File: src/rtl/modo2_pkg.sv
// Shared constants for the FPGAudio mode-2 (recording) controller:
// state encodings and default timing parameters.
package modo2_pkg;

  localparam int ESTADO_W = 4;

  localparam logic [ESTADO_W-1:0] EST_INICIAL  = 4'd0;
  localparam logic [ESTADO_W-1:0] EST_PREPARA  = 4'd1;
  localparam logic [ESTADO_W-1:0] EST_CONTAGEM = 4'd2;
  localparam logic [ESTADO_W-1:0] EST_ESPERA   = 4'd3;
  localparam logic [ESTADO_W-1:0] EST_REGISTRA = 4'd4;
  localparam logic [ESTADO_W-1:0] EST_MEDE     = 4'd5;
  localparam logic [ESTADO_W-1:0] EST_GRAVA    = 4'd6;
  localparam logic [ESTADO_W-1:0] EST_PROXIMO  = 4'd7;
  localparam logic [ESTADO_W-1:0] EST_FIM      = 4'd8;

  localparam int MAX_NOTAS_PADRAO    = 16;
  localparam int DUR_W_PADRAO        = 4;
  localparam int CONTAGEM_PADRAO     = 4;
  localparam int SILENCIO_MAX_PADRAO = 16;

  // The metronome runs from count-in through the end of each note write.
  function automatic logic metro_ativo(input logic [ESTADO_W-1:0] estado);
    return (estado >= EST_CONTAGEM) && (estado <= EST_PROXIMO);
  endfunction

endpackage

File: src/rtl/modo2_gravacao_controle_contador.sv
// Saturating tick counter: synchronous clear, tick-gated increment that
// stops at LIMITE, and a flag that is high while the count sits at LIMITE.
module contador_ticks_sat #(
  parameter int W      = 4,
  parameter int LIMITE = 15
) (
  input  logic         clock,
  input  logic         reset,
  input  logic         zera,
  input  logic         tick,
  output logic [W-1:0] valor,
  output logic         no_limite
);

  localparam logic [W-1:0] LIM = W'(LIMITE);

  always_ff @(posedge clock or posedge reset) begin
    if (reset) begin
      valor <= '0;
    end else if (zera) begin
      valor <= '0;
    end else if (tick && (valor != LIM)) begin
      valor <= valor + 1'b1;
    end
  end

  assign no_limite = (valor == LIM);

endmodule

File: src/rtl/modo2_gravacao_controle.sv
// Mode-2 recording controller: count-in, then captures each held key as one
// note-memory write (address, duration in ticks) until stop, silence or full.
module modo2_gravacao_controle
  import modo2_pkg::*;
#(
  parameter int MAX_NOTAS    = MAX_NOTAS_PADRAO,
  parameter int ADDR_W       = 4,
  parameter int DUR_W        = DUR_W_PADRAO,
  parameter int CONTAGEM     = CONTAGEM_PADRAO,
  parameter int SILENCIO_MAX = SILENCIO_MAX_PADRAO
) (
  input  logic              clock,
  input  logic              reset,
  input  logic              iniciar,
  input  logic              finalizar,
  input  logic              nota_feita,
  input  logic              tick_metro,
  output logic [ADDR_W-1:0] endereco,
  output logic [DUR_W-1:0]  duracao,
  output logic              gravaM,
  output logic              registraR,
  output logic              zeraMetro,
  output logic              contaMetro,
  output logic              metro_120BPM,
  output logic              toca,
  output logic [ADDR_W:0]   tamanho,
  output logic              pronto,
  output logic              cheia,
  output logic [3:0]        db_estado
);

  localparam int CW = $clog2(CONTAGEM + 1);
  localparam int SW = $clog2(SILENCIO_MAX + 1);
  localparam logic [ADDR_W-1:0] END_ULT = ADDR_W'(MAX_NOTAS - 1);
  localparam logic [DUR_W-1:0]  DUR_UM  = DUR_W'(1);

  logic [ESTADO_W-1:0] estado, estado_prox;
  logic                fin_pend;

  logic [CW-1:0]    cont_valor;
  logic [SW-1:0]    sil_valor;
  logic [DUR_W-1:0] dur_valor;
  logic             cont_ultimo, sil_ultimo, dur_cheio;
  logic             soltou;

  assign soltou = !nota_feita || finalizar;

  // Count-in and silence counters stop one short of their limit, so the
  // tick that arrives while parked there is the one that ends the phase.
  contador_ticks_sat #(.W(CW), .LIMITE(CONTAGEM - 1)) u_contagem (
    .clock     (clock),
    .reset     (reset),
    .zera      (estado == EST_PREPARA),
    .tick      (tick_metro && (estado == EST_CONTAGEM)),
    .valor     (cont_valor),
    .no_limite (cont_ultimo)
  );

  contador_ticks_sat #(.W(SW), .LIMITE(SILENCIO_MAX - 1)) u_silencio (
    .clock     (clock),
    .reset     (reset),
    .zera      ((estado == EST_PREPARA) || (estado == EST_PROXIMO)),
    .tick      (tick_metro && (estado == EST_ESPERA) && !finalizar && !nota_feita),
    .valor     (sil_valor),
    .no_limite (sil_ultimo)
  );

  contador_ticks_sat #(.W(DUR_W), .LIMITE((1 << DUR_W) - 1)) u_duracao (
    .clock     (clock),
    .reset     (reset),
    .zera      ((estado == EST_PREPARA) || (estado == EST_REGISTRA)),
    .tick      (tick_metro && (estado == EST_MEDE) && !soltou),
    .valor     (dur_valor),
    .no_limite (dur_cheio)
  );

  always_ff @(posedge clock or posedge reset) begin
    if (reset) estado <= EST_INICIAL;
    else       estado <= estado_prox;
  end

  always_comb begin
    estado_prox = estado;
    case (estado)
      EST_INICIAL:  if (iniciar) estado_prox = EST_PREPARA;
      EST_PREPARA:  estado_prox = EST_CONTAGEM;
      EST_CONTAGEM: if (tick_metro && cont_ultimo) estado_prox = EST_ESPERA;
      EST_ESPERA: begin
        if (finalizar)                     estado_prox = EST_FIM;
        else if (nota_feita)               estado_prox = EST_REGISTRA;
        else if (tick_metro && sil_ultimo) estado_prox = EST_FIM;
      end
      EST_REGISTRA: estado_prox = EST_MEDE;
      EST_MEDE:     if (soltou) estado_prox = EST_GRAVA;
      EST_GRAVA:    estado_prox = EST_PROXIMO;
      EST_PROXIMO: begin
        if ((endereco == END_ULT) || fin_pend) estado_prox = EST_FIM;
        else                                   estado_prox = EST_ESPERA;
      end
      EST_FIM:      if (iniciar) estado_prox = EST_PREPARA;
      default:      estado_prox = EST_INICIAL;
    endcase
  end

  always_ff @(posedge clock or posedge reset) begin
    if (reset) begin
      endereco <= '0;
      tamanho  <= '0;
      duracao  <= '0;
      cheia    <= 1'b0;
      fin_pend <= 1'b0;
    end else begin
      case (estado)
        EST_PREPARA: begin
          endereco <= '0;
          tamanho  <= '0;
          duracao  <= '0;
          cheia    <= 1'b0;
          fin_pend <= 1'b0;
        end
        EST_MEDE: begin
          if (finalizar) fin_pend <= 1'b1;
          // A note released before any tick still occupies one tick.
          if (soltou) duracao <= (dur_cheio || (dur_valor != '0)) ? dur_valor : DUR_UM;
        end
        EST_PROXIMO: begin
          tamanho <= tamanho + 1'b1;
          if (endereco == END_ULT) cheia    <= 1'b1;
          else if (!fin_pend)      endereco <= endereco + 1'b1;
        end
        default: ;
      endcase
    end
  end

  assign gravaM       = (estado == EST_GRAVA);
  assign registraR    = (estado == EST_REGISTRA);
  assign zeraMetro    = (estado == EST_PREPARA);
  assign contaMetro   = metro_ativo(estado);
  assign metro_120BPM = metro_ativo(estado);
  assign toca         = (estado == EST_MEDE);
  assign pronto       = (estado == EST_FIM);
  assign db_estado    = estado;

endmodule

File: config.mk
export PLATFORM = asap7
export DESIGN_NAME = modo2_gravacao_controle
export DESIGN_NICKNAME = d
export VERILOG_FILES = /design/src/rtl/modo2_pkg.sv /design/src/rtl/modo2_gravacao_controle_contador.sv /design/src/rtl/modo2_gravacao_controle.sv
export SDC_FILE = /design/constraint.sdc
export NUM_CORES = 1
export LEC_CHECK = 0
export BUFFER_PORTS_ARGS = -buffer_cell BUFx4_ASAP7_75t_R
export CAP_MARGIN = 20
export CORE_MARGIN = 1
export CORE_UTILIZATION = 47
export CORNER = BC
export CTS_CLUSTER_SIZE = 14
export DETAILED_ROUTE_END_ITERATION = 8
export HOLD_SLACK_MARGIN = 2.0
export PLACE_DENSITY = 0.69
export SYNTH_ARGS = -nofsm -noshare
export SYNTH_HDL_FRONTEND = slang
export SYNTH_HIERARCHICAL = 1
export SYNTH_MINIMUM_KEEP_SIZE = 0
export SYNTH_SLANG_ARGS = --single-unit
File: constraint.sdc
# times in ps, capacitances in fF
create_clock -name clock -period 270 [get_ports clock]
set_clock_uncertainty 20 [all_clocks]
set_input_delay 54 -clock clock [delete_from_list [all_inputs] [get_ports clock]]
set_output_delay 54 -clock clock [all_outputs]
set_load 1 [all_outputs]
==> results of run 1 <==
==> cell type report <==
cell class | count | area share (%)
Clock buffer | 7 | 2.30
Tie cell | 31 | 4.03
Multi-Input combinational cell | 123 | 36.6
Tap cell | 54 | 4.68
Clock inverter | 1 | 0.217
Inverter | 45 | 6.37
Timing Repair Buffer | 37 | 10.9
Sequential cell | 31 | 35.0
==> stage by stage <==
step,instance area [sq um],hold slack (ps),cells
after floorplan,28.3,19.8,238
after global placement,32.7,21.1,320
after detailed placement,32.7,21.7,320
after CTS,33.6,12.1,329
after global routing,33.6,10.7,329
final,33.6,12.7,329
==> layer usage <==
layer / track usage [%] / up-vias
M7: 0 / -
M6: 0 / 0
M5: 2.24 / 0
M2: 16.0 / 1110
M4: 3.28 / 21
M1: - / 797
M3: 14.0 / 115
==> cells in the mapped netlist (2+ instances only) <==
master	count	area (sq um)
OA21x2	7	0.714
AND3x1	20	1.75
AO21x1	15	1.31
AND4x2	2	0.233
OAI21x1	2	0.233
OR3x1	5	0.437
DFFASRHQNx1	31	11.8
AOI21x1	5	0.583
OR2x2	2	0.175
AND4x1	3	0.306
NOR2x1	12	1.05
NAND2x1	11	0.962
OA211x2	11	1.28
TIEHIx1	4	0.175
OR4x1	9	0.919
INVx1	37	1.62
BUFx2	4	0.292
INVx4	2	0.175
AND2x2	6	0.525
INVx2	6	0.350
AOI211x1	4	0.700
AO32x1	2	0.233
BUFx6f	2	0.292
==> logic make-up (layout without fill, tap and decap cells) <==
family | count (synthesis) | count (layout) | synth area share, %
flops | 31 | 31 | 43.3
other cells | 4 | 31 | 0.644
buf+inv | 53 | 90 | 10.8
compound gates | 48 | 48 | 19.5
simple gates | 74 | 74 | 25.2
xor+xnor | 1 | 1 | 0.591
==> worst reg2reg max path: stages (launching register included) <==
cell,delay [ps]
DFFASRHQNx1,67
INVx2,17
AND4x2,30
AND3x1,35
INVx1,13
OR3x1,21
OA211x2,25
==> registers in the layout (all words and copies together), names as in the netlist <==
signal,flops
u_duracao/valor,4
duracao,4
u_contagem/valor,3
cheia,1
endereco,4
db_estado,4
fin_pend,1
u_silencio/valor,5
tamanho,5
==> how the worst max path moves through the flow <==
stage                                   startpoint                               to  slack [ps]  cells after the start
final                     db_estado[2]$_DFFE_PP0P_                        zeraMetro          22                      5
after detailed placement  db_estado[1]$_DFFE_PP0P_  u_silencio/valor[3]$_DFFE_PP0P_          44                      6
after CTS                 db_estado[2]$_DFFE_PP0P_                        zeraMetro          21                      5
after floorplan           db_estado[2]$_DFFE_PP0P_           tamanho[3]$_DFFE_PP0P_          51                      6
after global placement    db_estado[1]$_DFFE_PP0P_  u_silencio/valor[3]$_DFFE_PP0P_          47                      6
after global routing      db_estado[2]$_DFFE_PP0P_                        zeraMetro          15                      5
==> power by group through the flow <==
stage | clock [W] | sequential, W | combinational [W]
floorplan | 0 | 0.000193 | 0.000270
global placement | 0 | 0.000203 | 0.000342
detailed placement | 0 | 0.000204 | 0.000342
CTS | 0.000132 | 0.000199 | 0.000343
global route | 0.000137 | 0.000202 | 0.000358
finish | 0.000130 | 0.000200 | 0.000343
==> metrics.cfg, run 1 <==
[detailed_routing]
drc=0
dr.max_layer_used=M5
wl_m3_um=236
drt_iter0_drc=20
via_per_inst=6.21
wl_m4_um=52
routedWlPerCell_um=1.54
m2Wirelength_um=199
drtAntennaViolNets=0
dr.pass1.iters=4
vias=2043
wirelength_um=508

[cts]
ctsResizeCount=0
cts_htree_levels=2
cts_root_buf=BUFx2
clk_pin_slew_ps=22
postCtsSetupBuffers=0
numCtsBuffers=5
clock_sinks=31
clock_path_buffers=2
clock_latency_ps=37
ctsHoldBuffers=1
tritoncts=done

[floorplan]
ioPinCount=31
start_util_pct=49.3
die_area_sq_um=92.2
die_h_um=9.60
rows=27
core_area_sq_um=55.1
die_w_um=9.60

[worst_setup_path]
r2r_cells=6
max_stage_delay_ps=49
cp.required_ps=196
r2r-start=db_estado[1]$_DFFE_PP0P_
r2r_slack_ps=39
path_class=flip-flop to output port
arrival_ps=174
crit_chain=BUFx3, NAND2x1, OR3x1, INVx1, BUFx4
crit_buf_inv=3
r2r_end=u_silencio/valor[3]$_DFFE_PP0P_
crit_path_end_kind=output port
critical_path.top_delay_family=buffers and inverters
cp_slowest_cell=DFFASRHQNx1
worst-path-max-fanout=11
crit_path_start_kind=flip-flop

[pwr]
p_switching_w=0.000274
p_int_w=0.000399
powerDensity_nw_per_um2=20000
power_frac_seq_pct=29.7
swShare_pct=40.7
clockPowerShare_pct=19.3
ir_drop_mv=4.32
power_w=0.000672
leakage_nw=17.7
p_comb_share_pct=51.0

[logic_synthesis]
ys_types=32
yosysSeqAreaShare_pct=43.3
syn-instance-count=211
yosys_most_used_dff=DFFASRHQNx1
ys_ff_latch=31
async_flop_share_pct=100
yosys_warnings=35
syn_area_sq_um=27.1
syn_area_per_cell_sq_um=0.129

[layout]
multi_input_area_sq_um=12.3
seq_area_sq_um=11.8
fin_util_pct=61.0
diodes=0
drive_above_1_share_pct=31.3
final_nets=280
final_common_cell=INVx1
layout_common_cells=INVx1, DFFASRHQNx1, TIEHIx1
syn2layout_area_growth_pct=23.8
num-fill-cells=319

[sta]
slew_viol_final=0
period_minus_slack_ps=248
fin_setup_tns_ps=0
tightest_slew_ps=121
slew_headroom_pct=62.1
setup_ws_ps=21.9
setup_violations=0
hold_violations=0
rsz0062_at_grt=false
fmax_mhz=4030
period_share_pct=91.9

[placed_design]
numPortBuffers=30
dp_hpwl_um=400
gp_congestion=0.542
dp_slack_ps=43.6

[global_routing]
grt_pass1_vias=1944
grt_start_max_net_pins=20
gr-total-overflow=0
grt_pass1_wl_um=845
grt_usage_pct=7.24

[outcome]
outcome=completed

[min_path]
worstHoldPathType=primary input to async pin

[flow_run]
drv_cap=0

(Power assumes the default switching activity.)
==> run 2: changes to the inputs <==
--- a/config.mk
+++ b/config.mk
@@ -12,8 +12,9 @@
 export CORNER = BC
 export CTS_CLUSTER_SIZE = 14
 export DETAILED_ROUTE_END_ITERATION = 8
+export GPL_ROUTABILITY_DRIVEN = 0
 export HOLD_SLACK_MARGIN = 2.0
-export PLACE_DENSITY = 0.69
+export PLACE_DENSITY = 0.81
 export SYNTH_ARGS = -nofsm -noshare
 export SYNTH_HDL_FRONTEND = slang
 export SYNTH_HIERARCHICAL = 1
==> run 2 against run 1 <==
Compared with the run above:
- via count rose by 1.4%
- final cell count rose by 0.61%
- utilization rose by 0.71 points
- die area did not move
- register-to-register slack got worse by 8 ps
- global-route usage barely moved
- power rose by 6.2%
- non-clock buffer count rose by 2
- critical path depth fell by 1
- final area rose by 1.2%
- setup slack got worse by 12 ps
- critical endpoint unchanged
- largest power group unchanged
==> metrics.cfg, run 2 (same netlist as run 1, synthesis figures left out) <==
[detailed_routing]
routedWlPerCell_um=1.53  ; was 1.54 um
dr.pass1.iters=3  ; was 4
drc=0  ; unchanged
via_per_inst=6.26  ; was 6.21
wl_m3_um=244  ; was 236 um
wirelength_um=507  ; was 508 um
drtAntennaViolNets=0  ; unchanged
vias=2071  ; was 2043
drt_iter0_drc=27  ; was 20
m2Wirelength_um=203  ; was 199 um
wl_m4_um=45  ; was 52 um

[layout]
drive_above_1_share_pct=31.8  ; was 31.3%
final_common_cell=INVx1  ; unchanged
reg_top3=tamanho x5, u_silencio/valor x5  ; unchanged
layout_common_cells=INVx1, DFFASRHQNx1, TIEHIx1  ; unchanged
final_area_sq_um=34.0  ; was 33.6 sq um
final_nets=282  ; was 280
num-fill-cells=303  ; was 319
fin_util_pct=61.7  ; was 61.0%
seq_area_sq_um=11.8  ; unchanged
syn2layout_area_growth_pct=25.3  ; was 23.8%
multi_input_area_sq_um=12.3  ; unchanged
diodes=0  ; unchanged

[sta]
fmax_mhz=3850  ; was 4030 MHz
hold_violations=0  ; unchanged
slew_headroom_pct=61.5  ; was 62.1%
setup_violations=0  ; unchanged
fin_setup_tns_ps=0  ; unchanged
period_minus_slack_ps=260  ; was 248 ps
timing.hold.ws_ps=12.6  ; was 12.7 ps
tightest_slew_ps=123  ; was 121 ps
period_share_pct=96.2  ; was 91.9%
rsz0062_at_grt=false  ; unchanged
slew_viol_final=0  ; unchanged

[worst_setup_path]
critical_path.top_delay_family=flip-flops  ; was buffers and inverters
arrival_ps=186  ; was 174 ps
cp.required_ps=196  ; about the same
worst-path-max-fanout=7  ; was 11
crit_path_start_kind=flip-flop  ; unchanged
path_class=flip-flop to output port  ; unchanged
r2r_cells=7  ; was 6
crit_path_end_kind=output port  ; unchanged
cp_slowest_cell=DFFASRHQNx1  ; unchanged
max_stage_delay_ps=55  ; was 49 ps
cp.depth=4  ; was 5
crit_chain=NAND2x1, OR3x1, INVx1, BUFx4  ; was BUFx3, NAND2x1, OR3x1, INVx1, BUFx4
crit_buf_inv=2  ; was 3

[min_path]
worstHoldPathType=primary input to async pin  ; unchanged

[global_routing]
grt_pass1_wl_um=841  ; was 845 um
grt_usage_pct=7.26  ; was 7.24%
grt_start_max_net_pins=20  ; unchanged
grt_pass1_vias=1841  ; was 1944
gr-total-overflow=0  ; unchanged

[cts]
clock_path_buffers=2  ; unchanged
clock_latency_ps=37  ; about the same
cts_root_buf=BUFx2  ; unchanged
cts_htree_levels=2  ; unchanged
clk_pin_slew_ps=22  ; about the same
ctsResizeCount=0  ; unchanged
tritoncts=done  ; unchanged
numCtsBuffers=5  ; unchanged
clock_sinks=31  ; unchanged

[floorplan]
die_area_sq_um=92.2  ; unchanged
start_util_pct=49.3  ; unchanged
core_area_sq_um=55.1  ; unchanged
die_w_um=9.60  ; unchanged
die_h_um=9.60  ; unchanged
rows=27  ; unchanged
ioPinCount=31  ; unchanged

[flow_run]
drv_cap=0  ; unchanged

[pwr]
ir_drop_mv=5.28  ; was 4.32 mV
power_w=0.000714  ; was 0.000672 W
powerDensity_nw_per_um2=21000  ; was 20000 nW/um^2
leakage_nw=18.2  ; was 17.7 nW

[placed_design]
dpl-instance-area_sq_um=32.5  ; was 32.7 sq um
dp_hpwl_um=395  ; was 400 um
numPortBuffers=30  ; unchanged

[outcome]
outcome=completed  ; unchanged

run 2: cell types whose count changed in the layout (fill, tap and decap cells not counted):
cell / delta
BUFx12: +2
BUFx3: +2
BUFx8: -1
INVx3: -1
run 2: area by class of cell:
| cell class | instances | share of cell area, % |
|---|---|---|
| multi-input cells | 123 | 36.1 |
| flip-flops and latches | 31 | 34.5 |
| repair buffers | 39 | 11.3 |
| inverters | 45 | 6.30 |
| well taps | 54 | 4.63 |
| tie cells | 31 | 3.99 |
| clock buffers | 8 | 3.13 |
run 2: what timing repair did:
item / CTS / global route
hold endpoints to repair: 3 / 0
hold buffers: 1 / 0
setup buffers: 1 / 3
setup endpoints to repair: 1 / 1
run 2: routing by layer:
metal	up-vias	GRT usage [%]	part of all wire, %
M5	0	2.38	2.8
M3	115	13.7	48
M6	0	0	0
M2	1135	17.5	40
M7	-	0	0
M4	20	2.05	8.9
M1	801	-	-
run 2: worst paths after layout:
path	startpoint	to	slack, ps
worst min-delay path	reset	u_contagem/valor[2]$_DFFE_PP0P_	13
worst max register to register	db_estado[2]$_DFFE_PP0P_	u_duracao/valor[2]$_DFFE_PP0P_	31
max in group asynchronous	reset	endereco[3]$_DFFE_PP0P_	165
worst max-delay path	db_estado[2]$_DFFE_PP0P_	zeraMetro	10
worst min register to register	tamanho[2]$_DFFE_PP0P_	tamanho[2]$_DFFE_PP0P_	22
min in group clock	finalizar	fin_pend$_DFFE_PP0P_	17
run 2: through the flow:
step / std cells / worst slack [ps]
floorplan: 238 / 51.2
global placement: 318 / 42.7
detailed placement: 318 / 38.8
CTS: 328 / 0.678
global route: 331 / 2.61
finish: 331 / 10.2
run 2: worst min-delay path: cells and delay by family:
kind / cells / cell delay [ps]
buf+inv: 3 / 40
run 2: power by group:
part	switching (W)	internal, W	total (W)
combinational	0.000182	0.000176	0.000359
sequential	0.0000340	0.000161	0.000195
clock	0.0000610	0.0000995	0.000160
total	0.000277	0.000436	0.000714
==> run 3: changes to the inputs <==
--- a/config.mk
+++ b/config.mk
@@ -10,6 +10,7 @@
 export CORE_MARGIN = 1
 export CORE_UTILIZATION = 47
 export CORNER = BC
+export CTS_BUF_LIST = BUFx2_ASAP7_75t_R BUFx4_ASAP7_75t_R BUFx8_ASAP7_75t_R
 export CTS_CLUSTER_SIZE = 14
 export DETAILED_ROUTE_END_ITERATION = 8
 export GPL_ROUTABILITY_DRIVEN = 0
==> run 3 against run 2 <==
Compared with the run above:
- maximum frequency rose by 0.17%
- die area is the same
- register-to-register slack is essentially flat
- global-route usage about the same
- combinational power hardly changed
- via count fell by 0.68%
- clock-buffer cell count is 3 lower
- hold slack hardly changed
- flip-flop and latch count is the same
- sequential share of layout area increased by 0.54 points
- non-clock buffer count is the same
- highest routed layer unchanged
==> metrics.cfg, run 3 (same netlist as run 1, synthesis figures left out) <==
[sta]
period_minus_slack_ps=259  ; was 260 ps
setup_violations=0  ; unchanged
period_share_pct=96.0  ; was 96.2%
timing.hold.ws_ps=12.6  ; about the same
fin_setup_tns_ps=0  ; unchanged
slew_headroom_pct=61.6  ; was 61.5%
hold_violations=0  ; unchanged
slew_viol_final=0  ; unchanged
fmax_mhz=3860  ; was 3850 MHz
tightest_slew_ps=123  ; about the same
rsz0062_at_grt=false  ; unchanged

[global_routing]
gr-total-overflow=0  ; unchanged
grt_start_max_net_pins=20  ; unchanged
m2_usage_pct=17.4  ; was 17.5%
gr-usage-m3_pct=13.7  ; about the same
busiest_layer=M2  ; unchanged
grt_pass1_wl_um=841  ; unchanged
grt_usage_pct=7.25  ; was 7.26%
grt_pass1_vias=1843  ; was 1841
use_m4_pct=2.05  ; unchanged

[layout]
reg_top3=tamanho x5, u_silencio/valor x5  ; unchanged
final_nets=282  ; unchanged
final_common_cell=INVx1  ; unchanged
layout_common_cells=INVx1, DFFASRHQNx1, TIEHIx1  ; unchanged
diodes=0  ; unchanged
final_cell_count_no_fill=331  ; unchanged
drive_above_1_share_pct=31.8  ; unchanged
syn2layout_area_growth_pct=23.4  ; was 25.3%
fin_util_pct=60.8  ; was 61.7%

[placed_design]
place_inst=318  ; unchanged
dp_hpwl_um=395  ; unchanged
numPortBuffers=30  ; unchanged

[detailed_routing]
drt_iter0_drc=37  ; was 27
via_per_inst=6.21  ; was 6.26
vias=2057  ; was 2071
routedWlPerCell_um=1.53  ; about the same
drtAntennaViolNets=0  ; unchanged
dr.pass1.iters=3  ; unchanged
wirelength_um=506  ; was 507 um
drc=0  ; unchanged

[pwr]
ir_drop_mv=5.10  ; was 5.28 mV
leakage_nw=17.6  ; was 18.2 nW
powerDensity_nw_per_um2=19200  ; was 21000 nW/um^2
power_w=0.000643  ; was 0.000714 W

[worst_setup_path]
crit_path_start_kind=flip-flop  ; unchanged
path_class=flip-flop to output port  ; unchanged
arrival_ps=185  ; was 186 ps
cp.required_ps=196  ; about the same
worst-path-max-fanout=7  ; unchanged
crit_path_end_kind=output port  ; unchanged

[floorplan]
start_util_pct=49.3  ; unchanged
rows=27  ; unchanged
die_area_sq_um=92.2  ; unchanged
die_h_um=9.60  ; unchanged
ioPinCount=31  ; unchanged
core_area_sq_um=55.1  ; unchanged
die_w_um=9.60  ; unchanged

[outcome]
outcome=completed  ; unchanged

[min_path]
worstHoldPathType=primary input to async pin  ; unchanged

[cts]
clock_latency_ps=37  ; about the same
numCtsBuffers=5  ; unchanged
cts_htree_levels=2  ; unchanged
clock_sinks=31  ; unchanged
ctsResizeCount=0  ; unchanged
clock_path_buffers=2  ; unchanged
clk_pin_slew_ps=22  ; about the same
tritoncts=done  ; unchanged
cts_root_buf=BUFx2  ; unchanged

[flow_run]
drv_cap=0  ; unchanged

==> run 3: cell count changes in the layout (fill, tap and decap cells not counted) <==
cell    previous run  this run
BUFx12             3         0
INVx2              6         9
==> run 3: cell type report <==
type	instances	area, sq um
fill	310	21.6
multi-input combinational	123	12.3
sequential	31	11.8
timing repair buffer	39	3.83
inverter	45	2.14
tap	54	1.57
tie	31	1.36
clock buffer	5	0.365
clock inverter	3	0.175
==> run 3: stage by stage <==
stage,cell area [sq um],setup slack (ps)
floorplan,28.3,51.2
global placement,32.5,42.7
detailed placement,32.5,38.8
CTS,33.2,1.10
global route,33.5,2.57
finish,33.5,10.7
==> run 3: layer usage <==
metal / routed length [um] / vias up / part of all wire [%]
M1: - / 801 / -
M2: 203 / 1132 / 40
M3: 244 / 104 / 48
M4: 44 / 20 / 8.7
M5: 15 / 0 / 3.0
M6: 0 / 0 / 0
M7: 0 / - / 0
==> run 3: worst max-delay path: stages, from the launching register on <==
cell and delay (ps):
DFFASRHQNx1 55, NAND2x1 13, OR3x1 25, INVx1 26, BUFx4 28
==> run 3: final timing paths <==
kind                                               start                               to  slack (ps)  cells after the start
worst max register to register  db_estado[2]$_DFFE_PP0P_   u_duracao/valor[2]$_DFFE_PP0P_          32                      7
worst max-delay path            db_estado[2]$_DFFE_PP0P_                        zeraMetro          11                      4
max in group asynchronous                          reset          endereco[3]$_DFFE_PP0P_         165                      3
worst min register to register    tamanho[2]$_DFFE_PP0P_           tamanho[2]$_DFFE_PP0P_          22                      1
min in group clock                             finalizar             fin_pend$_DFFE_PP0P_          17                      3
worst min-delay path                               reset  u_contagem/valor[1]$_DFFE_PP0P_          13                      3
==> run 3: report_power, final <==
part | internal (W) | switching, W | total [W] | leakage, nW
registers | 0.000161 | 0.0000339 | 0.000195 | 3.19
logic | 0.000176 | 0.000182 | 0.000359 | 14.1
clock network | 0.0000285 | 0.0000609 | 0.0000894 | 0.315
total | 0.000366 | 0.000277 | 0.000643 | 17.6
==> run 3: what timing repair did <==
item                                    4_1_cts  5_1_grt
endpoints found under the setup margin        1        1
hold endpoints to repair                      3        0
hold buffers                                  1        0
setup buffers                                 1        3
